This run uses the IHP SG13G2 PDK with a modified .lib file. The gates' delay, capacitance and power values were changed, so the results differ from those of the original IHP SG13G2. The other PDK files (.lef, .gds, wire RC) are unchanged.

<file path="config.mk">
export PLATFORM = ihp-sg13g2
export DESIGN_NAME = bin_row_writer
export DESIGN_NICKNAME = d
export VERILOG_FILES = /design/src/rtl/bin_row_writer_pkg.sv /design/src/rtl/bin_row_writer_det_edge.sv /design/src/rtl/bin_row_writer.sv
export SDC_FILE = /design/constraint.sdc
export NUM_CORES = 2
export LEC_CHECK = 0
export BUFFER_PORTS_ARGS = -buffer_cell sg13g2_buf_1
export CAP_MARGIN = 30
export CORE_UTILIZATION = 30
export CTS_BUF_LIST = sg13g2_buf_8
export DETAILED_ROUTE_END_ITERATION = 8
export GPL_TIMING_DRIVEN = 0
export LIB_FILES = /design/modified/sg13g2_stdcell_typ_1p20V_25C.lib
export SLEW_MARGIN = 10
export SYNTH_ARGS = -nofsm -noshare
export SYNTH_HDL_FRONTEND = slang
export SYNTH_SLANG_ARGS = --single-unit
</file>
<file path="constraint.sdc">
create_clock -name CCLK -period 2.2 [get_ports CCLK]
set_input_delay 0.44 -clock CCLK [delete_from_list [all_inputs] [get_ports CCLK]]
set_output_delay 0.44 -clock CCLK [all_outputs]
set_load 0.02 [all_outputs]
</file>
<file path="src/rtl/bin_row_writer_pkg.sv">
// rtl/bin_row_writer_pkg.sv - shared row-bitmap geometry and writer FSM encoding
//
// Geometry constants are shared with the centre-of-gravity calculator so that
// the producer and consumer of the bitmap memory agree on row width and count.
package bin_row_writer_pkg;

  localparam int BRW_ADDR_WIDTH  = 11;
  localparam int BRW_MDATA_WIDTH = 640;
  localparam int BRW_MAX_Y_ADDR  = 480;
  localparam int BRW_PIXEL_WIDTH = 8;

  typedef enum logic [2:0] {
    ST_IDLE      = 3'd0,
    ST_WAIT_LINE = 3'd1,
    ST_ACCUM     = 3'd2,
    ST_WRITE     = 3'd3,
    ST_DONE      = 3'd4
  } brw_state_e;

endpackage

</file>
<file path="src/rtl/bin_row_writer_det_edge.sv">
// rtl/bin_row_writer_det_edge.sv - rise/fall detector for a synchronous level input
//
// Ports:
//   CCLK   clock
//   RST_N  asynchronous active-low reset
//   iSIG   level to watch
//   oRISE  high in the cycle iSIG is first sampled high
//   oFALL  high in the cycle iSIG is first sampled low
//
// The detector stays disarmed for the first cycle after reset, so a level that
// is already high when reset releases is loaded silently instead of being
// reported as a rising edge.
module DET_EDGE (
  input  logic CCLK,
  input  logic RST_N,
  input  logic iSIG,
  output logic oRISE,
  output logic oFALL
);

  logic sig_d;
  logic armed;

  always_ff @(posedge CCLK or negedge RST_N) begin
    if (!RST_N) begin
      sig_d <= 1'b0;
      armed <= 1'b0;
    end else begin
      sig_d <= iSIG;
      armed <= 1'b1;
    end
  end

  assign oRISE = armed &  iSIG & ~sig_d;
  assign oFALL = armed & ~iSIG &  sig_d;

endmodule

</file>
<file path="src/rtl/bin_row_writer.sv">
// rtl/bin_row_writer.sv - binarize dual-pixel lines and write one packed row word per line
//
// Ports:
//   CCLK, RST_N          clock, asynchronous active-low reset
//   iTHRESHOLD           pixel > threshold gives a 1 bit
//   iFVAL, iLVAL         frame / line valid levels
//   iPIX_EN              qualifies the iDATA_L / iDATA_R pixel pair
//   iDATA_L, iDATA_R     even / odd column pixel of the pair
//   oWE, oADDR, oMEMOUT  one-cycle row write to the bitmap memory
//   oFRAME_DONE          one-cycle pulse once the frame has been fully written
//   oROW_COUNT           rows written in the last completed frame
//   oOVERFLOW            a line beyond the last storable row was dropped this frame
//
// Outputs are registered on the transition into a state, so oWE is high exactly
// while the FSM sits in WRITE and oFRAME_DONE exactly while it sits in DONE;
// the two can therefore never coincide.
module bin_row_writer
  import bin_row_writer_pkg::*;
#(
  parameter int ADDR_WIDTH  = BRW_ADDR_WIDTH,
  parameter int MDATA_WIDTH = BRW_MDATA_WIDTH,
  parameter int MAX_Y_ADDR  = BRW_MAX_Y_ADDR,
  parameter int PIXEL_WIDTH = BRW_PIXEL_WIDTH
) (
  input  logic                   CCLK,
  input  logic                   RST_N,
  input  logic [PIXEL_WIDTH-1:0] iTHRESHOLD,
  input  logic                   iFVAL,
  input  logic                   iLVAL,
  input  logic                   iPIX_EN,
  input  logic [PIXEL_WIDTH-1:0] iDATA_L,
  input  logic [PIXEL_WIDTH-1:0] iDATA_R,
  output logic                   oWE,
  output logic [ADDR_WIDTH-1:0]  oADDR,
  output logic [MDATA_WIDTH-1:0] oMEMOUT,
  output logic                   oFRAME_DONE,
  output logic [ADDR_WIDTH-1:0]  oROW_COUNT,
  output logic                   oOVERFLOW
);

  localparam int PAIRS = MDATA_WIDTH / 2;
  // One extra count value so col can sit at PAIRS once the row is full.
  localparam int COL_W = $clog2(PAIRS + 1);

  brw_state_e             state;
  logic [ADDR_WIDTH-1:0]  row;
  logic [COL_W-1:0]       col;
  logic [MDATA_WIDTH-1:0] row_buf;

  logic fval_rise, fval_fall;
  logic lval_rise, lval_fall;
  logic [1:0] pair_bits;

  DET_EDGE u_det_fval (
    .CCLK  (CCLK),
    .RST_N (RST_N),
    .iSIG  (iFVAL),
    .oRISE (fval_rise),
    .oFALL (fval_fall)
  );

  DET_EDGE u_det_lval (
    .CCLK  (CCLK),
    .RST_N (RST_N),
    .iSIG  (iLVAL),
    .oRISE (lval_rise),
    .oFALL (lval_fall)
  );

  // Bit 2c is the even-column (L) pixel, bit 2c+1 the odd-column (R) pixel.
  assign pair_bits = {iDATA_R > iTHRESHOLD, iDATA_L > iTHRESHOLD};

  always_ff @(posedge CCLK or negedge RST_N) begin
    if (!RST_N) begin
      state       <= ST_IDLE;
      row         <= '0;
      col         <= '0;
      row_buf     <= '0;
      oWE         <= 1'b0;
      oADDR       <= '0;
      oMEMOUT     <= '0;
      oFRAME_DONE <= 1'b0;
      oROW_COUNT  <= '0;
      oOVERFLOW   <= 1'b0;
    end else begin
      oWE         <= 1'b0;
      oFRAME_DONE <= 1'b0;

      case (state)
        ST_IDLE: begin
          if (fval_rise) begin
            row       <= '0;
            oOVERFLOW <= 1'b0;
            state     <= ST_WAIT_LINE;
          end
        end

        ST_WAIT_LINE: begin
          if (fval_fall) begin
            oFRAME_DONE <= 1'b1;
            oROW_COUNT  <= row;
            state       <= ST_DONE;
          end else if (lval_rise) begin
            // The pair presented with the line's first cycle belongs to column 0.
            row_buf <= '0;
            col     <= '0;
            if (iPIX_EN) begin
              row_buf[1:0] <= pair_bits;
              col          <= COL_W'(1);
            end
            state <= ST_ACCUM;
          end
        end

        ST_ACCUM: begin
          // A frame ending mid-line closes the line just like a line end.
          if (lval_fall || fval_fall) begin
            if (row < ADDR_WIDTH'(MAX_Y_ADDR)) begin
              oWE     <= 1'b1;
              oADDR   <= row;
              oMEMOUT <= row_buf;
              row     <= row + 1'b1;
            end else begin
              oOVERFLOW <= 1'b1;
            end
            state <= ST_WRITE;
          end else if (iLVAL && iPIX_EN && (col < COL_W'(PAIRS))) begin
            row_buf[{col, 1'b0} +: 2] <= pair_bits;
            col                       <= col + 1'b1;
          end
        end

        ST_WRITE: begin
          // Level check rather than edge: the fall may have coincided with the
          // line end already consumed in ACCUM.
          if (!iFVAL) begin
            oFRAME_DONE <= 1'b1;
            oROW_COUNT  <= row;
            state       <= ST_DONE;
          end else begin
            state <= ST_WAIT_LINE;
          end
        end

        ST_DONE: begin
          state <= ST_IDLE;
        end

        default: begin
          state <= ST_IDLE;
        end
      endcase
    end
  end

endmodule
</file>
<file path="ihp-sg13g2_excerpts/config.mk">
# From ihp-sg13g2/config.mk (excerpt)
# A value set with ?= is a default, which the design's own settings replace.
export DONT_USE_CELLS += \
sg13g2_lgcp_1 \
sg13g2_sighold \
sg13g2_slgcp_1 \
sg13g2_dfrbp_2
export MIN_ROUTING_LAYER    ?= Metal2
export MAX_ROUTING_LAYER    ?= Metal5
</file>
<file path="ihp-sg13g2_excerpts/tech.lef">
# From ihp-sg13g2/lef/sg13g2_tech.lef (excerpt)
LAYER Metal1
  TYPE ROUTING ;
  DIRECTION HORIZONTAL ;
  PITCH 0.42 ;
  WIDTH 0.16 ;
END Metal1
LAYER Metal2
  TYPE ROUTING ;
  DIRECTION VERTICAL ;
  PITCH 0.48 ;
  WIDTH 0.20 ;
END Metal2
LAYER Metal3
  TYPE ROUTING ;
  DIRECTION HORIZONTAL ;
  PITCH 0.42 ;
  WIDTH 0.20 ;
END Metal3
LAYER Metal4
  TYPE ROUTING ;
  DIRECTION VERTICAL ;
  PITCH 0.48 ;
  WIDTH 0.20 ;
END Metal4
LAYER Metal5
  TYPE ROUTING ;
  DIRECTION HORIZONTAL ;
  PITCH 0.42 ;
  WIDTH 0.20 ;
END Metal5
# From ihp-sg13g2/lef/sg13g2_stdcell.lef (excerpt)
SITE CoreSite
  CLASS CORE ;
  SIZE 0.48 BY 3.78 ;
END CoreSite
</file>
<file path="ihp-sg13g2_excerpts/setRC.tcl">
# From ihp-sg13g2/setRC.tcl (excerpt)
# Resistance in kohm and capacitance in pF, per um of wire. Final timing uses extracted values instead.
set_layer_rc -layer Metal2 -resistance 2.53519E-03 -capacitance 1.69121E-04
set_layer_rc -layer Metal3 -resistance 1.54329E-03 -capacitance 1.82832E-04
set_layer_rc -layer Metal4 -resistance 6.31424E-04 -capacitance 1.66454E-04
set_layer_rc -layer Metal5 -resistance 6.84051E-04 -capacitance 8.57431E-05
set_wire_rc -signal -resistance 2.07259E-03 -capacitance 1.73072E-04
set_wire_rc -clock -resistance 2.48603E-03 -capacitance 1.44812E-04
</file>
<file path="ihp-sg13g2_excerpts/modified/cells.lib">
/* Modified .lib (not the original IHP SG13G2 values) */
/* An excerpt, not the whole library; the values are the modified ones that the flow read. Cells:
   for some kinds of gate, the type with the most total area after synthesis. It also covers part of
   the worst setup path after synthesis. Some of that path's arcs have their delay table, with only
   the index points near the path's slews and loads. Where several tables fit an arc's edges, the
   slowest sets its delay; tables that set no delay on this path are left out. The other tables are
   samples, cut to their first index points. Everything else is left out. */
/* /design/modified/sg13g2_stdcell_typ_1p20V_25C.lib (modified) */
library (sg13g2_stdcell_typ_1p20V_25C) {
  delay_model : table_lookup;
  capacitive_load_unit (1,pf);
  leakage_power_unit : "1pW";
  time_unit : "1ns";
  voltage_unit : "1V";
  nom_voltage : 1.2;
  power_lut_template (POWER_7x7ds1) {
    variable_1 : input_transition_time;
    variable_2 : total_output_net_capacitance;
  }
  lu_table_template (TIMING_DELAY_7x7ds1) {
    variable_1 : input_net_transition;
    variable_2 : total_output_net_capacitance;
  }
  power_lut_template (passive_POWER_7x1ds1) {
    variable_1 : input_transition_time;
  }
  cell (sg13g2_a21o_1) {
    area : 12.7008;
    pin (X) {
      direction : "output";
      function : "((A1*A2)+B1)";
      timing () {
        related_pin : "B1";
        timing_sense : positive_unate;
        timing_type : combinational;
        when : "(A1 * !A2)";
        cell_rise (TIMING_DELAY_7x7ds1) {
          index_1 ("0.0186, 0.0966");
          index_2 ("0.001, 0.0234");
          values ( \
            "0.0439019, 0.0989211", \
            "0.0721673, 0.128482" \
          );
        }
      }
    }
    pin (A1) {
      direction : "input";
      capacitance : 0.00323392;
      rise_capacitance : 0.00322488;
      fall_capacitance : 0.00324298;
    }
    pin (A2) {
      direction : "input";
      capacitance : 0.00334073;
      rise_capacitance : 0.00339315;
      fall_capacitance : 0.0032883;
    }
    pin (B1) {
      direction : "input";
      capacitance : 0.00313164;
      rise_capacitance : 0.00320819;
      fall_capacitance : 0.0030551;
    }
  }
  cell (sg13g2_a21oi_1) {
    area : 9.072;
    cell_leakage_power : 96.1607;
    pin (Y) {
      direction : "output";
      function : "!((A1*A2)+B1)";
    }
    pin (A1) {
      direction : "input";
      capacitance : 0.00358656;
      rise_capacitance : 0.00355324;
      fall_capacitance : 0.00361988;
    }
    pin (A2) {
      direction : "input";
      capacitance : 0.00362889;
      rise_capacitance : 0.00368403;
      fall_capacitance : 0.00357376;
    }
    pin (B1) {
      direction : "input";
      capacitance : 0.00342517;
      rise_capacitance : 0.00350907;
      fall_capacitance : 0.00334127;
    }
  }
  cell (sg13g2_and2_1) {
    area : 9.072;
    cell_leakage_power : 246.322;
    pin (X) {
      direction : "output";
      function : "(A*B)";
      timing () {
        related_pin : "A";
        timing_sense : positive_unate;
        timing_type : combinational;
        cell_rise (TIMING_DELAY_7x7ds1) {
          index_1 ("0.0186, 0.0966, 0.174");
          index_2 ("0.001, 0.0234, 0.039");
          values ( \
            "0.0583418, 0.118872, 0.157331", \
            "0.0866687, 0.148056, 0.186447", \
            "0.105258, 0.167372, 0.205962" \
          );
        }
      }
    }
    pin (A) {
      direction : "input";
      capacitance : 0.00302565;
      rise_capacitance : 0.0030278;
      fall_capacitance : 0.00302348;
    }
    pin (B) {
      direction : "input";
      capacitance : 0.00301798;
      rise_capacitance : 0.0030815;
      fall_capacitance : 0.00295446;
    }
  }
  cell (sg13g2_buf_2) {
    area : 9.072;
    cell_leakage_power : 261.425;
    pin (X) {
      direction : "output";
      function : "A";
    }
    pin (A) {
      direction : "input";
      capacitance : 0.00217399;
      rise_capacitance : 0.00221029;
      fall_capacitance : 0.00213768;
    }
  }
  cell (sg13g2_buf_8) {
    area : 23.5872;
    pin (X) {
      direction : "output";
      function : "A";
      timing () {
        related_pin : "A";
        timing_sense : positive_unate;
        timing_type : combinational;
        cell_rise (TIMING_DELAY_7x7ds1) {
          index_1 ("0.0186, 0.0966");
          index_2 ("0.001, 0.1872");
          values ( \
            "0.0664858, 0.153166", \
            "0.111477, 0.199557" \
          );
        }
      }
    }
    pin (A) {
      direction : "input";
      capacitance : 0.0071096;
      rise_capacitance : 0.00722835;
      fall_capacitance : 0.00699086;
    }
  }
  cell (sg13g2_dfrbpq_1) {
    area : 48.9888;
    cell_leakage_power : 821.931;
    pin (Q) {
      direction : "output";
      function : "IQ";
      timing () {
        related_pin : "CLK";
        timing_sense : non_unate;
        timing_type : rising_edge;
        cell_rise (TIMING_DELAY_7x7ds1) {
          index_1 ("0.0186, 0.0966");
          index_2 ("0.001, 0.0234");
          values ( \
            "0.171943, 0.243712", \
            "0.213271, 0.285672" \
          );
        }
      }
    }
    pin (CLK) {
      direction : "input";
      capacitance : 0.00276968;
      rise_capacitance : 0.00296935;
      fall_capacitance : 0.00253673;
      internal_power () {
        rise_power (passive_POWER_7x1ds1) {
          index_1 ("0.0186, 0.0966");
          values ( \
            "0.0110468, 0.0106605" \
          );
        }
      }
    }
    pin (D) {
      direction : "input";
      capacitance : 0.00141962;
      rise_capacitance : 0.00140953;
      fall_capacitance : 0.00142972;
    }
    pin (RESET_B) {
      direction : "input";
      capacitance : 0.00508666;
      rise_capacitance : 0.00509659;
      fall_capacitance : 0.00507838;
    }
    ff (IQ,IQN) {
      clear : "RESET_B'";
      clocked_on : "CLK";
      next_state : "D";
    }
  }
  cell (sg13g2_inv_1) {
    area : 5.4432;
    cell_leakage_power : 63.6332;
    pin (Y) {
      direction : "output";
      function : "!(A)";
      timing () {
        related_pin : "A";
        timing_sense : negative_unate;
        timing_type : combinational;
        cell_rise (TIMING_DELAY_7x7ds1) {
          index_1 ("0.0186, 0.0966, 0.174");
          index_2 ("0.001, 0.0234");
          values ( \
            "0.0261172, 0.107819", \
            "0.0505884, 0.161771", \
            "0.0628133, 0.204508" \
          );
        }
      }
    }
    pin (A) {
      direction : "input";
      capacitance : 0.00237998;
      rise_capacitance : 0.00242294;
      fall_capacitance : 0.00233704;
    }
  }
  cell (sg13g2_mux2_1) {
    area : 18.144;
    cell_leakage_power : 352.265;
    pin (X) {
      direction : "output";
      function : "(!S*A0)+(S*A1)";
      timing () {
        related_pin : "A0";
        timing_sense : positive_unate;
        timing_type : combinational;
        cell_rise (TIMING_DELAY_7x7ds1) {
          index_1 ("0.0186, 0.0966");
          index_2 ("0.001, 0.0234, 0.039");
          values ( \
            "0.0925374, 0.175255, 0.227248", \
            "0.134134, 0.217242, 0.269348" \
          );
        }
      }
      internal_power () {
        related_pin : "S";
        rise_power (POWER_7x7ds1) {
          index_1 ("0.0186, 0.0966, 0.174");
          index_2 ("0.001, 0.0234");
          values ( \
            "0.00962138, 0.0100248", \
            "0.00952456, 0.00990753", \
            "0.00949148, 0.00979941" \
          );
        }
      }
    }
    pin (A0) {
      direction : "input";
      capacitance : 0.00228005;
      rise_capacitance : 0.00231487;
      fall_capacitance : 0.00224523;
    }
    pin (A1) {
      direction : "input";
      capacitance : 0.00236538;
      rise_capacitance : 0.00240006;
      fall_capacitance : 0.0023307;
    }
    pin (S) {
      direction : "input";
      capacitance : 0.00414125;
      rise_capacitance : 0.0041792;
      fall_capacitance : 0.0041033;
    }
  }
  cell (sg13g2_nand2_1) {
    area : 7.2576;
    cell_leakage_power : 106.432;
    pin (Y) {
      direction : "output";
      function : "!(A*B)";
    }
    pin (A) {
      direction : "input";
      capacitance : 0.00357855;
      rise_capacitance : 0.00363027;
      fall_capacitance : 0.00352683;
    }
    pin (B) {
      direction : "input";
      capacitance : 0.00369287;
      rise_capacitance : 0.00383908;
      fall_capacitance : 0.00354665;
    }
  }
  cell (sg13g2_nand2b_1) {
    area : 9.072;
    pin (Y) {
      direction : "output";
      function : "!(!A_N*B)";
      timing () {
        related_pin : "B";
        timing_sense : negative_unate;
        timing_type : combinational;
        cell_rise (TIMING_DELAY_7x7ds1) {
          index_1 ("0.0966, 0.174, 0.3294, 0.6408");
          index_2 ("0.001, 0.0234");
          values ( \
            "0.068041, 0.173976", \
            "0.0860252, 0.219023", \
            "0.110054, 0.289637", \
            "0.139693, 0.3927" \
          );
        }
      }
    }
    pin (A_N) {
      direction : "input";
      capacitance : 0.0027803;
      rise_capacitance : 0.0028174;
      fall_capacitance : 0.0027432;
    }
    pin (B) {
      direction : "input";
      capacitance : 0.00375146;
      rise_capacitance : 0.0038982;
      fall_capacitance : 0.00360473;
    }
  }
  cell (sg13g2_nor2_1) {
    area : 7.2576;
    cell_leakage_power : 125.214;
    pin (Y) {
      direction : "output";
      function : "!(A+B)";
    }
    pin (A) {
      direction : "input";
      capacitance : 0.00255417;
      rise_capacitance : 0.00253023;
      fall_capacitance : 0.00257811;
    }
    pin (B) {
      direction : "input";
      capacitance : 0.00245201;
      rise_capacitance : 0.00251393;
      fall_capacitance : 0.00239009;
    }
  }
  cell (sg13g2_nor4_2) {
    area : 21.7728;
    pin (Y) {
      direction : "output";
      function : "!(A+B+C+D)";
      timing () {
        related_pin : "A";
        timing_sense : negative_unate;
        timing_type : combinational;
        cell_rise (TIMING_DELAY_7x7ds1) {
          index_1 ("0.0186, 0.0966, 0.174");
          index_2 ("0.001, 0.0468");
          values ( \
            "0.156798, 0.544421", \
            "0.192691, 0.581089", \
            "0.216173, 0.608632" \
          );
        }
      }
    }
    pin (A) {
      direction : "input";
      capacitance : 0.00483746;
      rise_capacitance : 0.00478157;
      fall_capacitance : 0.00489334;
    }
    pin (B) {
      direction : "input";
      capacitance : 0.00480241;
      rise_capacitance : 0.00478784;
      fall_capacitance : 0.00481698;
    }
    pin (C) {
      direction : "input";
      capacitance : 0.00476453;
      rise_capacitance : 0.00478813;
      fall_capacitance : 0.00474093;
    }
    pin (D) {
      direction : "input";
      capacitance : 0.00464853;
      rise_capacitance : 0.00480369;
      fall_capacitance : 0.00449338;
    }
  }
  cell (sg13g2_o21ai_1) {
    area : 9.072;
    cell_leakage_power : 151.968;
    pin (Y) {
      direction : "output";
      function : "!((A1+A2)*B1)";
      timing () {
        related_pin : "A1";
        timing_sense : negative_unate;
        timing_type : combinational;
        cell_fall (TIMING_DELAY_7x7ds1) {
          index_1 ("0.0186, 0.0966");
          index_2 ("0.001, 0.0234");
          values ( \
            "0.0458793, 0.13997", \
            "0.0724801, 0.174789" \
          );
        }
      }
      internal_power () {
        related_pin : "B1";
        rise_power (POWER_7x7ds1) {
          index_1 ("0.0186, 0.0966");
          index_2 ("0.001, 0.0234");
          values ( \
            "0.00167436, 0.0021821", \
            "0.00152273, 0.00194875" \
          );
        }
      }
    }
    pin (A1) {
      direction : "input";
      capacitance : 0.00367499;
      rise_capacitance : 0.00377596;
      fall_capacitance : 0.00357402;
    }
    pin (A2) {
      direction : "input";
      capacitance : 0.00364125;
      rise_capacitance : 0.00384502;
      fall_capacitance : 0.00343749;
    }
    pin (B1) {
      direction : "input";
      capacitance : 0.0034985;
      rise_capacitance : 0.00359659;
      fall_capacitance : 0.00340041;
    }
  }
  cell (sg13g2_or4_1) {
    area : 14.5152;
    cell_leakage_power : 120.386;
    pin (X) {
      direction : "output";
      function : "(A+B+C+D)";
      timing () {
        related_pin : "A";
        timing_sense : positive_unate;
        timing_type : combinational;
        cell_rise (TIMING_DELAY_7x7ds1) {
          index_1 ("0.0186, 0.0966, 0.174");
          index_2 ("0.001, 0.0234");
          values ( \
            "0.0830865, 0.168745", \
            "0.136075, 0.221545", \
            "0.172691, 0.25968" \
          );
        }
      }
    }
    pin (A) {
      direction : "input";
      capacitance : 0.0024067;
      rise_capacitance : 0.00241895;
      fall_capacitance : 0.00239445;
    }
    pin (B) {
      direction : "input";
      capacitance : 0.00232235;
      rise_capacitance : 0.00235499;
      fall_capacitance : 0.00228972;
    }
    pin (C) {
      direction : "input";
      capacitance : 0.00229188;
      rise_capacitance : 0.00233929;
      fall_capacitance : 0.00224448;
    }
    pin (D) {
      direction : "input";
      capacitance : 0.00221553;
      rise_capacitance : 0.00231251;
      fall_capacitance : 0.00211855;
    }
  }
  cell (sg13g2_tiehi) {
    area : 7.2576;
    cell_leakage_power : 93.4864;
    pin (L_HI) {
      direction : "output";
      function : "1";
    }
  }
  cell (sg13g2_xnor2_1) {
    area : 14.5152;
    cell_leakage_power : 202.558;
    pin (Y) {
      direction : "output";
      function : "!(A^B)";
    }
    pin (A) {
      direction : "input";
      capacitance : 0.0053407;
      rise_capacitance : 0.00537223;
      fall_capacitance : 0.00530917;
    }
    pin (B) {
      direction : "input";
      capacitance : 0.00483389;
      rise_capacitance : 0.00485413;
      fall_capacitance : 0.00481366;
    }
  }
  cell (sg13g2_xor2_1) {
    area : 14.5152;
    pin (X) {
      direction : "output";
      function : "(A^B)";
      timing () {
        related_pin : "A";
        timing_sense : positive_unate;
        timing_type : combinational;
        when : "!B";
        cell_fall (TIMING_DELAY_7x7ds1) {
          index_1 ("0.0186, 0.0966, 0.174");
          index_2 ("0.001, 0.0234");
          values ( \
            "0.101682, 0.17306", \
            "0.135235, 0.20779", \
            "0.157787, 0.232351" \
          );
        }
      }
    }
    pin (A) {
      direction : "input";
      capacitance : 0.00545801;
      rise_capacitance : 0.00552297;
      fall_capacitance : 0.00539304;
    }
    pin (B) {
      direction : "input";
      capacitance : 0.00487883;
      rise_capacitance : 0.00495593;
      fall_capacitance : 0.00480173;
    }
  }
}
</file>
Results with the modified .lib:
# Yosys cells after proc, flatten, opt, wreduce, memory -nomap -nowiden
# Cells that the tools add are included.
# classes
muxes,36
reduce_logical,13
order_cmp,4
n_eq_ne,14
n_addsub,3
bitwise_logic,12
shifts,2
# ops
cell,n
$mux W640,4
$pmux W640 S2,1
$bwmux W640,1
$shift A2 B12 Y640 const A,1
$shiftx A2 B12 Y640,1
$mux W11,5
$pmux W11 S2,2
$mux W9,4
$ne A2 B2 Y1 const B,10
$pmux W9 S2,1
$gt A8 B8 Y1,2
$mux W3,5
$neg A10 Y12,1
$pmux W3 S4,1
$add A11 B1 Y11 const B,1
$lt A11 B9 Y1 const B,1
$add A9 B1 Y9 const B,1
$lt A9 B9 Y1 const B,1
$mux W1,9
$reduce_and A3 Y1,3
$and A1 B1 Y1,8
$reduce_and A4 Y1,2
$eq A3 B2 Y1 const B,2
$reduce_bool A2 Y1,3
9 further kinds,14
# totals
word_cells,97
ff_bits,1331

# Longest topological paths before layout
# depth
ltp_word,6
ltp_mapped,13
depth_no_buf,6

# By module
# Synthesis repeated with hierarchy kept, for this count alone.
# unflattened
cells_unflattened,4795
hier_area_um2,104052.1
# modules_own_cells
module,instances,area_per_inst_um2,cells_each,seq_area_each_um2
bin_row_writer,1,103747.3,4781,65057.1
DET_EDGE,2,152.4,7,98.0

# Least setup slack after synthesis
# No wires, ideal clock.
# synth_timing
kind,input -> register
startpoint,in iTHRESHOLD[5]
endpoint,reg row_buf[605]
slack_ps,253
t_arrival_ps,1812
setup_time_ps,135
stages,11
path_buffers,5
path_cell_list,buf_2 -> xor2_1 -> nor4_2 -> nand4_1 -> nand2b_1 -> a21o_1 -> buf_2 -> buf_4 -> buf_8 -> buf_4 -> o21ai_1
# synth_between
elab_chain_cells,6
# synth_rtl
element,line_no,source
from (decl),bin_row_writer.sv:27,"input logic [PIXEL_WIDTH-1:0] iTHRESHOLD,"
$gt A8 B8 Y1,bin_row_writer.sv:71,"assign pair_bits = {iDATA_R > iTHRESHOLD, iDATA_L > iTHRESHOLD};"
$shiftx A2 B12 Y640 *,bin_row_writer.sv:128,"row_buf[{col, 1'b0} +: 2] <= pair_bits;"
$bwmux W640 *,bin_row_writer.sv:128,
$mux W640 *,bin_row_writer.sv:127,end else if (iLVAL && iPIX_EN && (col < COL_W'(PAIRS))) begin
$mux W640 *,bin_row_writer.sv:117,if (lval_fall || fval_fall) begin
$pmux W640 S2 *,bin_row_writer.sv:89,case (state)
"to (signal, indexed assignment)",bin_row_writer.sv:128,
to (decl),bin_row_writer.sv:48,logic [MDATA_WIDTH-1:0] row_buf;
# Mark *: on every way between the ends. The rest lies on a longest branch, timed or not. The select of a mux whose other input is x is not followed.
# A chain may end at the register's enable or synchronous reset.

# Worst setup path in the final report
# layout_timing
startpoint,reg col[4]
endpoint,reg row_buf[24]
# layout_between
elab_chain_cells,6
# layout_rtl
element,line_no,source
from (decl),bin_row_writer.sv:47,logic [COL_W-1:0] col;
from (signal assigned),bin_row_writer.sv:129,col <= col + 1'b1;
$neg A10 Y12,bin_row_writer.sv:128,
$shiftx A2 B12 Y640 / $shift A2 B12 Y640 (equally long branches),bin_row_writer.sv:128,
$bwmux W640,bin_row_writer.sv:128,
$mux W640,bin_row_writer.sv:127,
$mux W640,bin_row_writer.sv:117,
$pmux W640 S2,bin_row_writer.sv:89,
# Parallel ways exist; a longest one is shown, timed or not. The select of a mux whose other input is x is not followed.

# Cells and area after synthesis, for the excerpt's cell types
# synth_cells_by_type
cell_type,n,total_area_um2
dfrbpq_1,1331,65204.1
mux2_1,668,12120.2
o21ai_1,1113,10097.1
nand2_1,342,2482.1
buf_2,264,2395.0
a21oi_1,104,943.5
buf_8,39,919.9
nand2b_1,82,743.9
nor2_1,94,682.2
or4_1,26,377.4
and2_1,31,281.2
nor4_2,9,196.0
inv_1,27,147.0
a21o_1,11,139.7
xnor2_1,8,116.1
xor2_1,8,116.1
tiehi,1,7.3
types not in the excerpt (21),789,8322.4
all cells,4947,105291.2

# Slew, load and delay along the worst setup path after synthesis
# No wires, ideal clock.
# synth_path_start
kind,input -> register
input_arrival_ns,0.4400
# synth_arcs
cell_type,pins,edge_in_out,input_slew_ns,load_pF,arc_delay_ns
buf_2,A->X,fall->fall,0.0000,0.0189,0.0908
xor2_1,A->X,fall->fall,0.0490,0.0049,0.1272
nor4_2,A->Y,fall->rise,0.0670,0.0072,0.2316
nand4_1,A->Y,rise->fall,0.1770,0.0108,0.2479
nand2b_1,B->Y,fall->rise,0.2232,0.0032,0.1082
a21o_1,B1->X,rise->rise,0.0835,0.0022,0.0705
buf_2,A->X,rise->rise,0.0233,0.0098,0.0855
buf_4,A->X,rise->rise,0.0384,0.0205,0.1159
buf_8,A->X,rise->rise,0.0457,0.0355,0.0982
buf_4,A->X,rise->rise,0.0383,0.0378,0.1327
o21ai_1,A1->Y,rise->fall,0.0650,0.0014,0.0636
# synth_path_end
t_arrival_ns,1.8122
required_ns,2.0647
slack_ns,0.2525

Results with the modified .lib:
==> flow_metrics.env <==
export IMPL_max_stage_delay_ns=0.24
export IMPL_post_synth_top_count_cell="dfrbpq_1"
export IMPL_synthTopCellsByCount="1331 x dfrbpq_1, 1113 x o21ai_1, 668 x mux2_1"
export IMPL_path_buf_inv=14
export IMPL_ant_nets=0
export IMPL_drv_slew=0
export IMPL_metal3WireLength_um=174600
export IMPL_power_frac_seq_pct=51.7
export IMPL_vias=52082
export IMPL_status="finished with violations"
export IMPL_p_switching_mw=12.06
export IMPL_clkTransAtPathRegs_ns=0.05
export IMPL_overflow=0
export IMPL_initial_core_util_pct=30.17
export IMPL_fin_nets=7079
export IMPL_syn2layout_area_growth_pct=29.40
export IMPL_place_ws_ns=-1.906
export IMPL_drt_iter0_drc=5168
export IMPL_min_path_type="in2reg"
export IMPL_leakage_nw=23000
export IMPL_synth_fp_nets=4976
export IMPL_layout_drive_gt1_share_pct=22.18
export IMPL_cp_start_kind="flip-flop"
export IMPL_placeableCoreArea_mm2=0.3490
export IMPL_clock_sinks=1331
export IMPL_cts_buffers=218
export IMPL_wl_metal2_um=171400
export IMPL_n_fill_cell=20369
export IMPL_holdWs_ns=0.09580
export IMPL_cp_end_kind="flip-flop"
export IMPL_place_inst=6171
export IMPL_worstSetupPathType="reg2reg"
export IMPL_dp_hpwl_um=303500
export IMPL_crit_fanout=6
export IMPL_cpMostUsedCell="buf_16"
export IMPL_firstDrtPassIters=5
export IMPL_grt_max_degree=17
export IMPL_cpLargestDelayFamily="buffers and inverters"
export IMPL_ios=694
export IMPL_hold_viol_final=0
export IMPL_rows=156
export IMPL_nWellTaps=0
export IMPL_synth_avg_cell_area_um2=21.28
export IMPL_synth_area_mm2=0.1053
export IMPL_final_setup_skew_ns=0.04415
export IMPL_yosysSeqAreaShare_pct=61.93
export IMPL_via_per_inst=7.361
export IMPL_synth_cell_type_count=38
export IMPL_rsz0062_at_grt="yes"
export IMPL_p_sw_share_pct=18.89
export IMPL_die_y_um=627.4
export IMPL_path_cells="buf_16 > buf_16 > nor4_2 > buf_8 > buf_16 > buf_1 > buf_8 > buf_8 > nand2_2 > buf_1 > nand3b_1 > buf_2 > buf_8 > buf_16 > buf_16 > nor2_2 > buf_1 > nand4_1 > buf_2 > o21ai_1"
export IMPL_setup_tns_ns=-90.59
export IMPL_synth_flop_cell="dfrbpq_1"
export IMPL_die_x_um=627.4
export IMPL_drc=0
export IMPL_timing_final_crit_share_pct=118.8
export IMPL_combPwrFrac_pct=19.7
export IMPL_wl_metal4_um=34430
export IMPL_maxCapViolations=0
export IMPL_setup_viol=597
export IMPL_slew_headroom_pct=79.52
export IMPL_clock_path_buffers=4
export IMPL_synth_top_cell_by_area="dfrbpq_1"
export IMPL_antenna_found_initial=4
export IMPL_drv_fanout=1
export IMPL_violations="fanout limit, setup timing"
export IMPL_layout_min_cycle_time_ns=2.614
export IMPL_root_buffer="buf_8"
export IMPL_intPower_mw=51.77
export IMPL_irDropWorstVdd_mv=11.12
export IMPL_grt_pass1_wl_um=499600
export IMPL_synth_top_area_share_pct=61.93
export IMPL_power_density_mw_per_mm2=468.6
export IMPL_synthCells=4947
export IMPL_grt_pass1_vias=49316
export IMPL_wire_per_inst_um=55.04
export IMPL_setup_slack_ns=-0.4142
export IMPL_slowest_stage="dfrbpq_2"
export IMPL_gp_congestion=0.6165
export IMPL_final_cells=7075
export IMPL_synth_seq_cells=1331
export IMPL_max_freq_mhz=382.5
export IMPL_htree_levels=5
export IMPL_cts_tree="done"
export IMPL_synth_area_leaders="dfrbpq_1 62%, mux2_1 12%, o21ai_1 9.6%"
export IMPL_ys_warn_count=1
export IMPL_arrival_ns=3.06
export IMPL_drt_total_wl_um=389400
export IMPL_worstMarginPinSlew_ns=0.5134
export IMPL_grt_total_usage_pct=11.86
export IMPL_clock_latency_ns=0.60
export IMPL_die_area_mm2=0.3937
export IMPL_p_clk_share_pct=28.6
export IMPL_crit_required_ns=2.64
export IMPL_port_buffers=677
metal layers:
| metal | global-route usage (%) | part of all wire (%) | vias up |
|---|---|---|---|
| Metal2 | 25.88 | 44 | 24850 |
| Metal5 | 0.6114 | 2.3 | - |
| Metal1 | - | - | 22837 |
| Metal4 | 1.518 | 8.8 | 593 |
| Metal3 | 19.96 | 45 | 3802 |
power by group through the flow:
stage                     clock network [mW]  logic [mW]  registers [mW]
after floorplan                            0        3.99            33.4
after global placement                     0        6.36            35.4
after global routing                    19.0        12.7            33.0
after detailed placement                   0        7.21            33.4
final                                   18.3        12.6            33.0
after CTS                               18.1        10.2            33.0
worst register-to-register path: stages (launching register included):
cell	delay, ns
dfrbpq_2	0.24
buf_16	0.10
buf_16	0.08
nor4_2	0.05
buf_8	0.11
buf_16	0.09
buf_1	0.11
buf_8	0.11
buf_8	0.08
nand2_2	0.09
buf_1	0.12
nand3b_1	0.11
buf_2	0.13
buf_8	0.10
buf_16	0.10
buf_16	0.09
nor2_2	0.13
buf_1	0.15
nand4_1	0.22
buf_2	0.17
o21ai_1	0.08
layout make-up:
class | instances | area (um^2) | area share [%]
Sequential cell | 1331 | 65220 | 47.87
Multi-Input combinational cell | 3072 | 35340 | 25.93
Timing Repair Buffer | 1922 | 21810 | 16.00
Buffer | 476 | 8243 | 6.050
Clock buffer | 227 | 5354 | 3.930
Inverter | 28 | 166.9 | 0.1225
Clock inverter | 12 | 88.91 | 0.06525
Antenna cell | 6 | 32.66 | 0.02397
Tie cell | 1 | 7.258 | 0.005327
layout by cell type, fill, tap and decap left out, types with 97 or more instances in the layout:
| cell | instances |
|---|---|
| buf_1 | 1352 |
| dfrbpq_1 | 1324 |
| o21ai_1 | 1113 |
| mux2_1 | 668 |
| buf_8 | 513 |
| buf_2 | 495 |
| nand2_1 | 263 |
| nand4_1 | 197 |
| buf_16 | 167 |
| nand3_1 | 144 |
| buf_4 | 97 |
registers in the layout, summed over array words and instances, names as in the netlist, 3 cells and up:
name,count
oMEMOUT,640
oROW_COUNT,11
row_buf,640
col,9
row,11
oADDR,11
state,3
worst paths after layout:
kind | depth (start not counted) | startpoint | end | slack (ns)
max | 20 | col[4] | row_buf[24] | -0.41
min | 1 | iFVAL | u_det_fval.sig_d | 0.1
max reg2reg | 20 | col[4] | row_buf[24] | -0.41
min reg2reg | 2 | row_buf[404] | row_buf[404] | 0.32
max in group asynchronous | 8 | RST_N | row_buf[30] | -0.02
min in group asynchronous | 2 | RST_N | oADDR[9] | 0.46
kinds of logic after synthesis:
kind of cell / count (synthesis) / share of synthesized area [%]
other: 1 / 0.006893
muxes: 668 / 11.51
buffers and inverters: 543 / 5.390
xor gates and xnor gates: 16 / 0.2206
and+or+nand+nor: 1150 / 10.21
AOI/OAI and AO/OA: 1238 / 10.73
DFF: 1331 / 61.93
through the flow:
| stage | power, mW | util (%) | cell area, um^2 |
|---|---|---|---|
| 2_1_floorplan | 37.43 | - | 105300 |
| 3_3_place_gp | 41.76 | 31.58 | 110200 |
| 3_5_place_dp | 40.61 | 32.72 | 114200 |
| 6_report | 63.85 | 39.04 | 136300 |
| 4_1_cts | 61.34 | 37.20 | 129800 |
| 5_1_grt | 64.72 | 39.03 | 136200 |
repair_timing:
item	in CTS	in global routing
hold buffers	1	0
resized for setup	1031	568
setup endpoints to repair	1382	1113
pin swaps	347	324
endpoints found under the hold margin	1	0
setup buffers	452	271
Note: power is estimated with default switching activity, not from simulation.
